`src/rtl/ascon_fifo_if.sv`:
```
// Handshake bundle between the Ascon word FIFO and its producer/consumer.
// The slave modport is the FIFO side; the master modport is the driving block.
interface ascon_fifo_if #(
    parameter int DATA_W = 64,
    parameter int DEPTH  = 4,
    parameter int LVL_W  = $clog2(DEPTH) + 1
);
    logic              flush_i;
    logic              push_i;
    logic [DATA_W-1:0] data_i;
    logic              full_o;
    logic              pop_i;
    logic [DATA_W-1:0] data_o;
    logic              empty_o;
    logic [LVL_W-1:0]  level_o;
    logic              overflow_o;
    logic              underflow_o;

    modport slave (
        input  flush_i, push_i, data_i, pop_i,
        output full_o, data_o, empty_o, level_o, overflow_o, underflow_o
    );

    modport master (
        output flush_i, push_i, data_i, pop_i,
        input  full_o, data_o, empty_o, level_o, overflow_o, underflow_o
    );
endinterface

```
`src/rtl/ascon_fifo.sv`:
```
// First-word fall-through word FIFO with wrap-bit pointers, sticky
// overflow/underflow flags and a synchronous flush.
module ascon_fifo #(
    parameter int DATA_W = 64,
    parameter int DEPTH  = 4,
    parameter int LVL_W  = $clog2(DEPTH) + 1
) (
    input  logic          clk,
    input  logic          rst,
    ascon_fifo_if.slave   bus
);
    localparam int PTR_W = $clog2(DEPTH);
    localparam logic [PTR_W:0] PTR_ONE = (PTR_W + 1)'(1);

    logic [DATA_W-1:0] mem_q [DEPTH];
    logic [PTR_W:0]    wr_ptr_q, wr_ptr_d;
    logic [PTR_W:0]    rd_ptr_q, rd_ptr_d;
    logic              ovf_q, ovf_d;
    logic              unf_q, unf_d;
    logic [PTR_W:0]    ptr_diff;
    logic              empty, full, pop_ok, push_ok, wr_en;

    assign empty    = (wr_ptr_q == rd_ptr_q);
    assign full     = (wr_ptr_q[PTR_W-1:0] == rd_ptr_q[PTR_W-1:0]) &&
                      (wr_ptr_q[PTR_W] != rd_ptr_q[PTR_W]);
    assign ptr_diff = wr_ptr_q - rd_ptr_q;

    // A pop in the same cycle frees the slot a full-FIFO push needs.
    assign pop_ok  = bus.pop_i & ~empty;
    assign push_ok = bus.push_i & (~full | pop_ok);
    assign wr_en   = push_ok & ~bus.flush_i;

    always_comb begin
        wr_ptr_d = wr_ptr_q;
        rd_ptr_d = rd_ptr_q;
        ovf_d    = ovf_q;
        unf_d    = unf_q;
        if (bus.flush_i) begin
            wr_ptr_d = '0;
            rd_ptr_d = '0;
            ovf_d    = 1'b0;
            unf_d    = 1'b0;
        end else begin
            if (pop_ok)  rd_ptr_d = rd_ptr_q + PTR_ONE;
            if (push_ok) wr_ptr_d = wr_ptr_q + PTR_ONE;
            ovf_d = ovf_q | (bus.push_i & ~push_ok);
            unf_d = unf_q | (bus.pop_i & ~pop_ok);
        end
    end

    always_ff @(posedge clk or posedge rst) begin
        if (rst) begin
            wr_ptr_q <= '0;
            rd_ptr_q <= '0;
            ovf_q    <= 1'b0;
            unf_q    <= 1'b0;
        end else begin
            wr_ptr_q <= wr_ptr_d;
            rd_ptr_q <= rd_ptr_d;
            ovf_q    <= ovf_d;
            unf_q    <= unf_d;
        end
    end

    // Flush moves only the pointers; stale words stay in the array.
    always_ff @(posedge clk or posedge rst) begin
        if (rst) begin
            for (int i = 0; i < DEPTH; i++) mem_q[i] <= '0;
        end else if (wr_en) begin
            mem_q[wr_ptr_q[PTR_W-1:0]] <= bus.data_i;
        end
    end

    assign bus.data_o      = mem_q[rd_ptr_q[PTR_W-1:0]];
    assign bus.empty_o     = empty;
    assign bus.full_o      = full;
    assign bus.level_o     = LVL_W'(ptr_diff);
    assign bus.overflow_o  = ovf_q;
    assign bus.underflow_o = unf_q;
endmodule

```
`src/flat_wrapper.sv`:
```
// flat-port wrapper written by rule: the top's interface ports become plain ports
module ascon_fifo_flat 
#(
    parameter int DATA_W = 64,
    parameter int DEPTH  = 4,
    parameter int LVL_W  = $clog2(DEPTH) + 1
)
  (clk, rst, bus_flush_i, bus_push_i, bus_data_i, bus_pop_i, bus_full_o, bus_data_o, bus_empty_o, bus_level_o, bus_overflow_o, bus_underflow_o);
  ascon_fifo_if #(.DATA_W(DATA_W), .DEPTH(DEPTH), .LVL_W(LVL_W)) bus_i ();
  input  logic clk;
  input  logic rst;
  input wire logic [$bits(bus_i.flush_i)-1:0] bus_flush_i;
  input wire logic [$bits(bus_i.push_i)-1:0] bus_push_i;
  input wire logic [$bits(bus_i.data_i)-1:0] bus_data_i;
  input wire logic [$bits(bus_i.pop_i)-1:0] bus_pop_i;
  output wire logic [$bits(bus_i.full_o)-1:0] bus_full_o;
  output wire logic [$bits(bus_i.data_o)-1:0] bus_data_o;
  output wire logic [$bits(bus_i.empty_o)-1:0] bus_empty_o;
  output wire logic [$bits(bus_i.level_o)-1:0] bus_level_o;
  output wire logic [$bits(bus_i.overflow_o)-1:0] bus_overflow_o;
  output wire logic [$bits(bus_i.underflow_o)-1:0] bus_underflow_o;
  assign bus_i.flush_i = bus_flush_i;
  assign bus_i.push_i = bus_push_i;
  assign bus_i.data_i = bus_data_i;
  assign bus_i.pop_i = bus_pop_i;
  assign bus_full_o = bus_i.full_o;
  assign bus_data_o = bus_i.data_o;
  assign bus_empty_o = bus_i.empty_o;
  assign bus_level_o = bus_i.level_o;
  assign bus_overflow_o = bus_i.overflow_o;
  assign bus_underflow_o = bus_i.underflow_o;
  ascon_fifo #(.DATA_W(DATA_W), .DEPTH(DEPTH), .LVL_W(LVL_W)) u_core (.clk(clk), .rst(rst), .bus(bus_i));
endmodule
```
`config.mk`:
```
export PLATFORM = asap7
export DESIGN_NAME = ascon_fifo_flat
export DESIGN_NICKNAME = d
export VERILOG_FILES = /design/src/rtl/ascon_fifo_if.sv /design/src/rtl/ascon_fifo.sv /design/src/flat_wrapper.sv
export SDC_FILE = /design/constraint.sdc
export NUM_CORES = 1
export LEC_CHECK = 0
export BUFFER_PORTS_ARGS = -buffer_cell BUFx4_ASAP7_75t_R
export CAP_MARGIN = 25
export CORE_AREA = 1 1 21.5 23.8
export CORNER = BC
export CTS_CLUSTER_DIAMETER = 25
export CTS_CLUSTER_SIZE = 12
export DETAILED_ROUTE_END_ITERATION = 12
export DIE_AREA = 0 0 22.5 24.8
export GPL_TIMING_DRIVEN = 0
export PLACE_DENSITY = 0.66
export SLEW_MARGIN = 20
export SYNTH_ARGS = -nofsm -noshare
export SYNTH_HDL_FRONTEND = slang
export SYNTH_SLANG_ARGS = --single-unit
```
`constraint.sdc`:
```
# times in ps, capacitances in fF
create_clock -name clk -period 1110 [get_ports clk]
set_clock_uncertainty 15 [all_clocks]
set_input_delay 111 -clock clk [delete_from_list [all_inputs] [get_ports clk]]
set_output_delay 111 -clock clk [all_outputs]
set_load 5 [all_outputs]
```
==> impl_metrics.json, run 1 <==
{
  "outcome": "complete, no violations",
  "port_buffers": 139,
  "h-tree-depth": 1,
  "yosys.area.top_type_share": 0.487,
  "hold_ws_ps": 39.0,
  "syn-instance-count": 1531,
  "io_pins": 140,
  "path_clk_slew_ps": 10,
  "finalSetupViolations": 0,
  "mappedNetlistArea_sq_um": 206,
  "async_reset_ff_frac": 1.00,
  "powerDensity_mw_per_mm2": 6000,
  "r2r-end": "u_core.mem_q[85]",
  "grt_start_max_net_pins": 44,
  "fp.dieH_um": 24.8,
  "ir_worst_vdd_mv": 1.87,
  "tightestPinTransition_ps": 105,
  "arrival_ps": 290,
  "final_common_cell": "AO21x1",
  "cts_resized": 0,
  "seq_power_share": 0.375,
  "crit-reg2reg-launch": "u_core.rd_ptr_q[1]",
  "cts_setup_buffers": 0,
  "cts_buffers": 25,
  "required_ps": 984,
  "path_max_fanout": 10,
  "initial_core_util": 0.443,
  "yosysWarnings": 1,
  "switching_share": 0.313,
  "dp_hpwl_mm": 3.65,
  "drt-initial-drc-count": 345,
  "leakagePower_nw": 121,
  "grt_pass1_vias": 13893,
  "overflow": 0,
  "viasPerCell": 7.31,
  "slew_violations": 0,
  "clkSinkCount": 264,
  "clkPwrFrac": 0.224,
  "std_cell_rows": 84,
  "dieArea_sq_um": 558,
  "synth_cell_types": 24,
  "endpoint_kind": "primary output",
  "drt_first_pass_iters": 4,
  "final_cell_mix": "AO21x1 (387), INVx1 (264), DFFASRHQNx1 (264), TIEHIx1 (264), OA21x2 (258)",
  "avgSynthCellArea_sq_um": 0.134,
  "num_vias": 15597,
  "yosys_most_used_dff": "DFFASRHQNx1",
  "gp_congestion": 0.566,
  "grt_pass1_wl_mm": 7.96,
  "path_class": "reg2out",
  "power.net_switching_uw": 462,
  "m3_wirelength_mm": 2.57,
  "hp-start": "u_core.bus.overflow_o",
  "grtUsageTotal": 0.112,
  "min_path_cells": 2,
  "ys_top_cells_by_area": "DFFASRHQNx1 (49%), AO21x1 (16%), OA21x2 (13%)",
  "final.setup.tns_ps": 0,
  "relSlewSlack": 0.671,
  "maxCapViolCount": 0,
  "startpoint_type": "register",
  "wirelength_mm": 5.24,
  "syn_to_final_growth_pct": 19.7,
  "design.core.area_sq_um": 464,
  "wl_m4_um": 548,
  "fp.dieW_um": 22.5,
  "period_needed_ps": 416,
  "hold_end": "u_core.bus.overflow_o",
  "nets": 2037,
  "cts_buffer_depth": 3,
  "drcViolationCount": 0,
  "r2r_cells": 7,
  "power_frac_comb": 0.402,
  "drive_above_1_share": 0.323,
  "seq_area_frac_synth": 0.487,
  "regToRegSetupSlack_ps": 845,
  "drt-m2-wl_mm": 2.00,
  "n_antenna_cell": 0,
  "timing.final.hold_violations": 0,
  "timing.fmax_mhz": 2410,
  "min_period_over_period": 0.375,
  "grt_setup_unrepaired": "no",
  "cts_hold_buf": 0,
  "drtAntennaViolNets": 0,
  "wl_per_cell_um": 2.46,
  "insertion_delay_ps": 71,
  "hold_class": "reg2reg",
  "cts_root_buffer": "BUFx8",
  "tritoncts": "built",
  "synth_seq_cells": 264,
  "yosysTopAreaCell": "DFFASRHQNx1",
  "intPower_mw": 1.01
}
## worst max path at each step
stage / from / endpoint / cells after the start
6_report: u_core.rd_ptr_q[1] / bus_data_o[54] / 7
5_1_grt: u_core.rd_ptr_q[1] / bus_data_o[17] / 7
4_1_cts: u_core.rd_ptr_q[1] / bus_data_o[49] / 7
3_5_place_dp: u_core.rd_ptr_q[1] / bus_data_o[54] / 7
3_3_place_gp: rst / u_core.mem_q[206] / 2
2_1_floorplan: rst / u_core.bus.overflow_o / 1
## layout make-up
type                       count  area, sq um
buffer                       126         10.6
clock buffer                  25         7.58
fill                        2514          218
inverter                     265         11.6
multi-input combinational    875         83.2
sequential                   264          100
tap                          168         4.90
tie                          264         11.5
timing repair buffer         146         16.4
## registers in the layout (all words and copies together) (netlist names)
| signal | cells |
|---|---|
| u_core.mem_q | 256 |
| u_core.bus.overflow_o | 1 |
| u_core.bus.underflow_o | 1 |
| u_core.rd_ptr_q | 3 |
| u_core.wr_ptr_q | 3 |
## synth_stat cells (all sizes together) (2+ instances only)
master	count
AO21	387
INV	265
DFFASRHQN	264
OA21	258
BUF	126
NAND2	72
OA211	66
NOR2	65
AND3	5
AND2	3
AND4	3
OAI21	3
XOR2	3
NOR3	2
OR3	2
XNOR2	2
## stage by stage
step / area (sq um) / cells / power (mW) / util / setup WS (ps)
floorplan: 217 / 1794 / 1.04 / - / 481
global placement: 236 / 2101 / 1.15 / 0.509 / 310
detailed placement: 238 / 2108 / 1.15 / 0.514 / 771
CTS: 246 / 2133 / 1.48 / 0.530 / 695
global route: 246 / 2133 / 1.52 / 0.530 / 689
finish: 246 / 2133 / 1.48 / 0.530 / 694
## cell families after synthesis
kind of cell    after synthesis  share of synthesized area
compound gates              715                      0.333
buf+inv                     391                      0.108
flops                       264                      0.487
simple gates                154                     0.0674
xor+xnor                      5                    0.00390
fa+ha+maj                     1                   0.000993
other cells                   1                   0.000213
## worst max-delay path, cell delays in order (launching register included)
cell and delay [ps]:
DFFASRHQNx1 48, BUFx3 21, BUFx2 31, BUFx2 37, NAND2x1 9, OA211x2 26, AO21x1 19, BUFx4 23
## power by group through the flow
stage	clock, mW	combinational [mW]	sequential (mW)
final	0.330	0.593	0.553
after floorplan	0	0.477	0.563
after CTS	0.332	0.593	0.554
after global routing	0.343	0.618	0.559
after detailed placement	0	0.590	0.560
after global placement	0	0.583	0.570
## per-layer routing
layer	share of wire	GRT usage
M7	0	0
M6	0	0
M4	0.10	0.0216
M2	0.38	0.280
M5	0.023	0.0185
M3	0.49	0.228
No activity file was read; power rests on OpenSTA's default activity.
==> inputs of run 2 (changes only) <==
clock period = 390 ps   (was 1110 ps; I/O delays follow)
==> run 2 against run 1 <==
Compared with the run above: sequential share of layout area decreased by 2.4 points; utilization increased by 3.3 points; critical path type unchanged; wire length increased by 2.5%; first-iteration DRC count increased by 12%; the run now ends with negative hold slack unresolved; flip-flop and latch count unchanged.
==> impl_metrics.json, run 2 (same netlist as run 1, synthesis figures left out) <==
{
  "worst_slack_ps": 48.7,
  "std_cell_rows": 84,
  "cts_buffer_depth": 3,
  "powerDensity_mw_per_mm2": 16400,
  "maxCapViolCount": 0,
  "port_buffers": 139,
  "finalSetupViolations": 0,
  "regToRegSetupSlack_ps": 111,
  "arrival_ps": 287,
  "design.core.area_sq_um": 464,
  "final_cell_mix": "AO21x1 (387), BUFx2 (332), INVx1 (264), DFFASRHQNx1 (264), TIEHIx1 (264)",
  "p_total_mw": 4.29,
  "drive_above_1_share": 0.392,
  "timing.fmax_mhz": 2930,
  "leakagePower_nw": 130,
  "drt-m2-wl_mm": 1.92,
  "overflow": 0,
  "critPathBufInv": 4,
  "tritoncts": "built",
  "clkSinkCount": 264,
  "syn_to_final_growth_pct": 27.2,
  "violations": "negative hold slack",
  "required_ps": 336,
  "min_period_over_period": 0.875,
  "num_vias": 16419,
  "cpLargestDelayFamily": "buffers and inverters",
  "insertion_delay_ps": 69,
  "period_needed_ps": 341,
  "crit-reg2reg-launch": "u_core.rd_ptr_q[1]",
  "dieArea_sq_um": 558,
  "path_max_fanout": 10,
  "slowest_stage": "DFFASRHQNx1",
  "grt_setup_unrepaired": "no",
  "slew_violations": 0,
  "fp.dieW_um": 22.5,
  "dp_hpwl_mm": 3.61,
  "drt-initial-drc-count": 388,
  "outcome": "finished with violations",
  "r2r_cells": 8,
  "slowest_delay_ps": 48,
  "r2r-end": "u_core.mem_q[99]",
  "cp_common_cell": "BUFx2",
  "cts_root_buffer": "BUFx8",
  "final_common_cell": "AO21x1",
  "m3_wirelength_mm": 2.76,
  "largest-register": "u_core.mem_q",
  "cts_buffers": 25,
  "gp_congestion": 0.574,
  "grt_start_max_net_pins": 80,
  "nets": 2261,
  "drt_first_pass_iters": 4,
  "startpoint_type": "register",
  "fp.dieH_um": 24.8,
  "hold_ws_ps": -2.93,
  "wirelength_mm": 5.37,
  "wl_per_cell_um": 2.28,
  "largest_reg_flops": 256,
  "ir_worst_vdd_mv": 5.85,
  "grt_pass1_wl_mm": 8.21,
  "dp_slack_ps": 122,
  "viasPerCell": 6.97,
  "n_antenna_cell": 0,
  "grtUsageTotal": 0.115,
  "initial_core_util": 0.443,
  "relSlewSlack": 0.552,
  "drtAntennaViolNets": 0,
  "path_clk_slew_ps": 10,
  "tightestPinTransition_ps": 143,
  "io_pins": 140,
  "timing.final.hold_violations": 3,
  "crit_chain": "BUFx3, BUFx2, BUFx2, NAND2x1, OA211x2, AO21x1, BUFx4",
  "endpoint_kind": "primary output",
  "top_regs": "u_core.mem_q (256), u_core.rd_ptr_q (3), u_core.wr_ptr_q (3)",
  "wl_m4_um": 591,
  "h-tree-depth": 1,
  "hold_class": "in2async",
  "path_class": "reg2out",
  "final.setup.tns_ps": 0,
  "grt_pass1_vias": 15081,
  "drcViolationCount": 0
}
[run 2: changes by cell type in the layout (fill, tap and decap cells not counted), sizes merged]
| cell | before | now |
|---|---|---|
| BUF | 297 | 521 |
[run 2: power by group]
| part | internal (mW) | leakage (nW) | total (mW) | switching (mW) |
|---|---|---|---|---|
| registers | 1.40 | 31.3 | 1.58 | 0.177 |
| logic | 1.01 | 91.4 | 1.78 | 0.775 |
| clock network | 0.550 | 7.63 | 0.932 | 0.382 |
[run 2: worst max path at each step]
stage,from,to,slack (ps),cells after the start
after floorplan,rst,u_core.bus.overflow_o,89,1
after global placement,rst,u_core.mem_q[195],-24,2
final,u_core.rd_ptr_q[1],bus_data_o[25],49,7
after detailed placement,u_core.rd_ptr_q[1],bus_data_o[28],122,7
after global routing,u_core.rd_ptr_q[1],bus_data_o[28],40,7
after CTS,u_core.rd_ptr_q[1],bus_data_o[28],45,7
[run 2: area by class of cell]
class / instances / area [sq um]
well taps: 168 / 4.90
clock buffers: 25 / 7.58
flip-flops and latches: 264 / 100
fillers: 2572 / 203
multi-input cells: 875 / 83.2
tie cells: 264 / 11.5
repair buffers: 370 / 31.8
plain buffers: 126 / 10.6
inverters: 265 / 11.7
[run 2: worst min-delay path: cells and delay by family]
kind	cells	cell delay [ps]
buffers and inverters	4	66
[run 2: layer usage]
metal,vias up,GRT usage,share of wire
M1,6049,-,-
M2,9183,0.271,0.36
M3,1072,0.249,0.51
M4,115,0.0230,0.11
M5,0,0.0153,0.019
M6,0,0,0
M7,-,0,0
[run 2: metrics by stage]
| step | std cells | area (sq um) | util |
|---|---|---|---|
| 6_report | 2357 | 261 | 0.563 |
| 5_1_grt | 2357 | 261 | 0.563 |
| 4_1_cts | 2353 | 261 | 0.562 |
| 3_5_place_dp | 2104 | 237 | 0.511 |
| 3_3_place_gp | 2101 | 236 | 0.509 |
| 2_1_floorplan | 1794 | 217 | - |
[run 2: what timing repair did]
| item | 4_1_cts | 5_1_grt |
|---|---|---|
| hold endpoints to repair | 341 | 5 |
| setup buffers | 0 | 0 |
| resized for setup | 0 | 0 |
| endpoints found under the setup margin | 0 | 0 |
| hold buffers | 224 | 4 |
==> inputs of run 3 (changes only) <==
BUFFER_PORTS_ARGS = -buffer_cell BUFx2_ASAP7_75t_R   (was -buffer_cell BUFx4_ASAP7_75t_R)
==> run 3 against run 2 <==
Compared with the run above: power shrank 0.95%; cell area shrank 0.46%; the flow now finishes without violations; global-route usage grew 0.073 points; register-to-register slack is essentially flat; worst setup slack gained 0.98 ps; critical endpoint is now bus_data_o[32]; sequential power is essentially flat; count of clock-buffer cells in the layout is the same; sequential share of layout area grew 0.18 points; wire length grew 0.58%; die area is the same.
==> impl_metrics.json, run 3 (same netlist as run 1, synthesis figures left out) <==
{
  "p_total_mw": 4.25,
  "gp_congestion": 0.580,
  "largest-register": "u_core.mem_q",
  "largest_reg_flops": 256,
  "fin_area_sq_um": 260,
  "viasPerCell": 6.93,
  "min_path_cells": 4,
  "final_common_cell": "BUFx2",
  "tritoncts": "built",
  "fp.dieW_um": 22.5,
  "grt_pass1_wl_mm": 8.26,
  "grt_setup_unrepaired": "no",
  "fp.dieH_um": 24.8,
  "r2r-end": "u_core.mem_q[64]",
  "cts_hold_buf": 267,
  "dieArea_sq_um": 558,
  "dp_slack_ps": 124,
  "wl_per_cell_um": 2.26,
  "relSlewSlack": 0.484,
  "timing.final.hold_violations": 0,
  "path_clk_slew_ps": 9,
  "endpoint_kind": "primary output",
  "drcViolationCount": 0,
  "design.core.area_sq_um": 464,
  "cpLargestDelayFamily": "buffers and inverters",
  "final_cell_mix": "BUFx2 (510), AO21x1 (387), INVx1 (264), DFFASRHQNx1 (264), TIEHIx1 (264)",
  "cp_common_cell": "BUFx2",
  "port_buffers": 139,
  "overflow": 0,
  "clkSinkCount": 264,
  "ir_worst_vdd_mv": 4.52,
  "powerDensity_mw_per_mm2": 16300,
  "crit_chain": "BUFx3, BUFx2, BUFx2, NAND2x1, OA211x2, AO21x1, BUFx2",
  "leakagePower_nw": 127,
  "insertion_delay_ps": 70,
  "fillers": 2619,
  "hp-start": "bus_push_i",
  "arrival_ps": 286,
  "crit-reg2reg-launch": "u_core.rd_ptr_q[1]",
  "grt_pass1_vias": 15391,
  "period_needed_ps": 340,
  "syn_to_final_growth_pct": 26.6,
  "tightestPinTransition_ps": 165,
  "critPathBufInv": 4,
  "wirelength_mm": 5.40,
  "drive_above_1_share": 0.403,
  "drt-initial-drc-count": 255,
  "slew_violations": 0,
  "worst_slack_ps": 49.7,
  "cts_resized": 0,
  "final.setup.tns_ps": 0,
  "drt_first_pass_iters": 3,
  "dp_hpwl_mm": 3.60,
  "regToRegSetupSlack_ps": 112,
  "min_period_over_period": 0.873,
  "std_cell_rows": 84,
  "grtUsageTotal": 0.116,
  "drtAntennaViolNets": 0,
  "h-tree-depth": 1,
  "cts_setup_buffers": 0,
  "top_regs": "u_core.mem_q (256), u_core.rd_ptr_q (3), u_core.wr_ptr_q (3)",
  "hold_ws_ps": 4.84,
  "hold_end": "u_core.bus.overflow_o",
  "outcome": "complete, no violations",
  "cts_buffer_depth": 3,
  "slowest_delay_ps": 47,
  "slowest_stage": "DFFASRHQNx1",
  "initial_core_util": 0.443,
  "grt_start_max_net_pins": 81,
  "io_pins": 140,
  "nets": 2300,
  "finalSetupViolations": 0,
  "hold_class": "in2reg",
  "n_antenna_cell": 0,
  "startpoint_type": "register",
  "num_vias": 16615,
  "dpl_cell_area_sq_um": 233,
  "timing.fmax_mhz": 2940,
  "path_class": "reg2out",
  "required_ps": 336,
  "cts_buffers": 25,
  "path_max_fanout": 10,
  "maxCapViolCount": 0,
  "r2r_cells": 8,
  "cts_root_buffer": "BUFx8"
}
run 3: cell types whose count changed in the layout (fill, tap and decap cells not counted):
cell | before | now
BUFx2 | 332 | 510
BUFx4 | 139 | 0
run 3: worst max path at each step:
| stage | start | to | slack, ps | cells after the start |
|---|---|---|---|---|
| finish | u_core.rd_ptr_q[1] | bus_data_o[32] | 50 | 7 |
| global route | u_core.rd_ptr_q[1] | bus_data_o[30] | 41 | 7 |
| CTS | u_core.rd_ptr_q[1] | bus_data_o[32] | 49 | 7 |
| detailed placement | u_core.rd_ptr_q[1] | bus_data_o[54] | 124 | 7 |
| global placement | rst | u_core.mem_q[195] | -15 | 2 |
| floorplan | rst | u_core.bus.overflow_o | 89 | 1 |
run 3: area by class of cell:
cell class / count / area [sq um] / share of cell area
plain buffers: 126 / 10.6 / 0.0408
multi-input cells: 875 / 83.2 / 0.320
tie cells: 264 / 11.5 / 0.0444
clock buffers: 25 / 7.58 / 0.0291
repair buffers: 409 / 30.6 / 0.117
inverters: 265 / 11.7 / 0.0448
flip-flops and latches: 264 / 100 / 0.385
well taps: 168 / 4.90 / 0.0188
run 3: power breakdown:
part	leakage [nW]	switching [mW]	total (mW)	internal, mW
Combinational	88.5	0.783	1.74	0.958
Clock	7.63	0.385	0.935	0.550
Sequential	31.3	0.177	1.58	1.40
run 3: routing by layer:
layer	vias up	routed length, um	global-route usage
M3	1009	2780	0.252
M2	9358	1970	0.272
M1	6127	-	-
M7	-	0	0
M6	0	0	0
M5	0	120	0.0190
M4	121	534	0.0189
run 3: through the flow:
stage,utilization,std cells
floorplan,-,1794
global placement,0.500,2101
detailed placement,0.502,2104
CTS,0.560,2396
global route,0.560,2396
finish,0.560,2396
run 3: worst min-delay path, stage by stage:
cell and delay (ps):
BUFx2 12, BUFx2 19, AND3x1 14, OA21x2 15
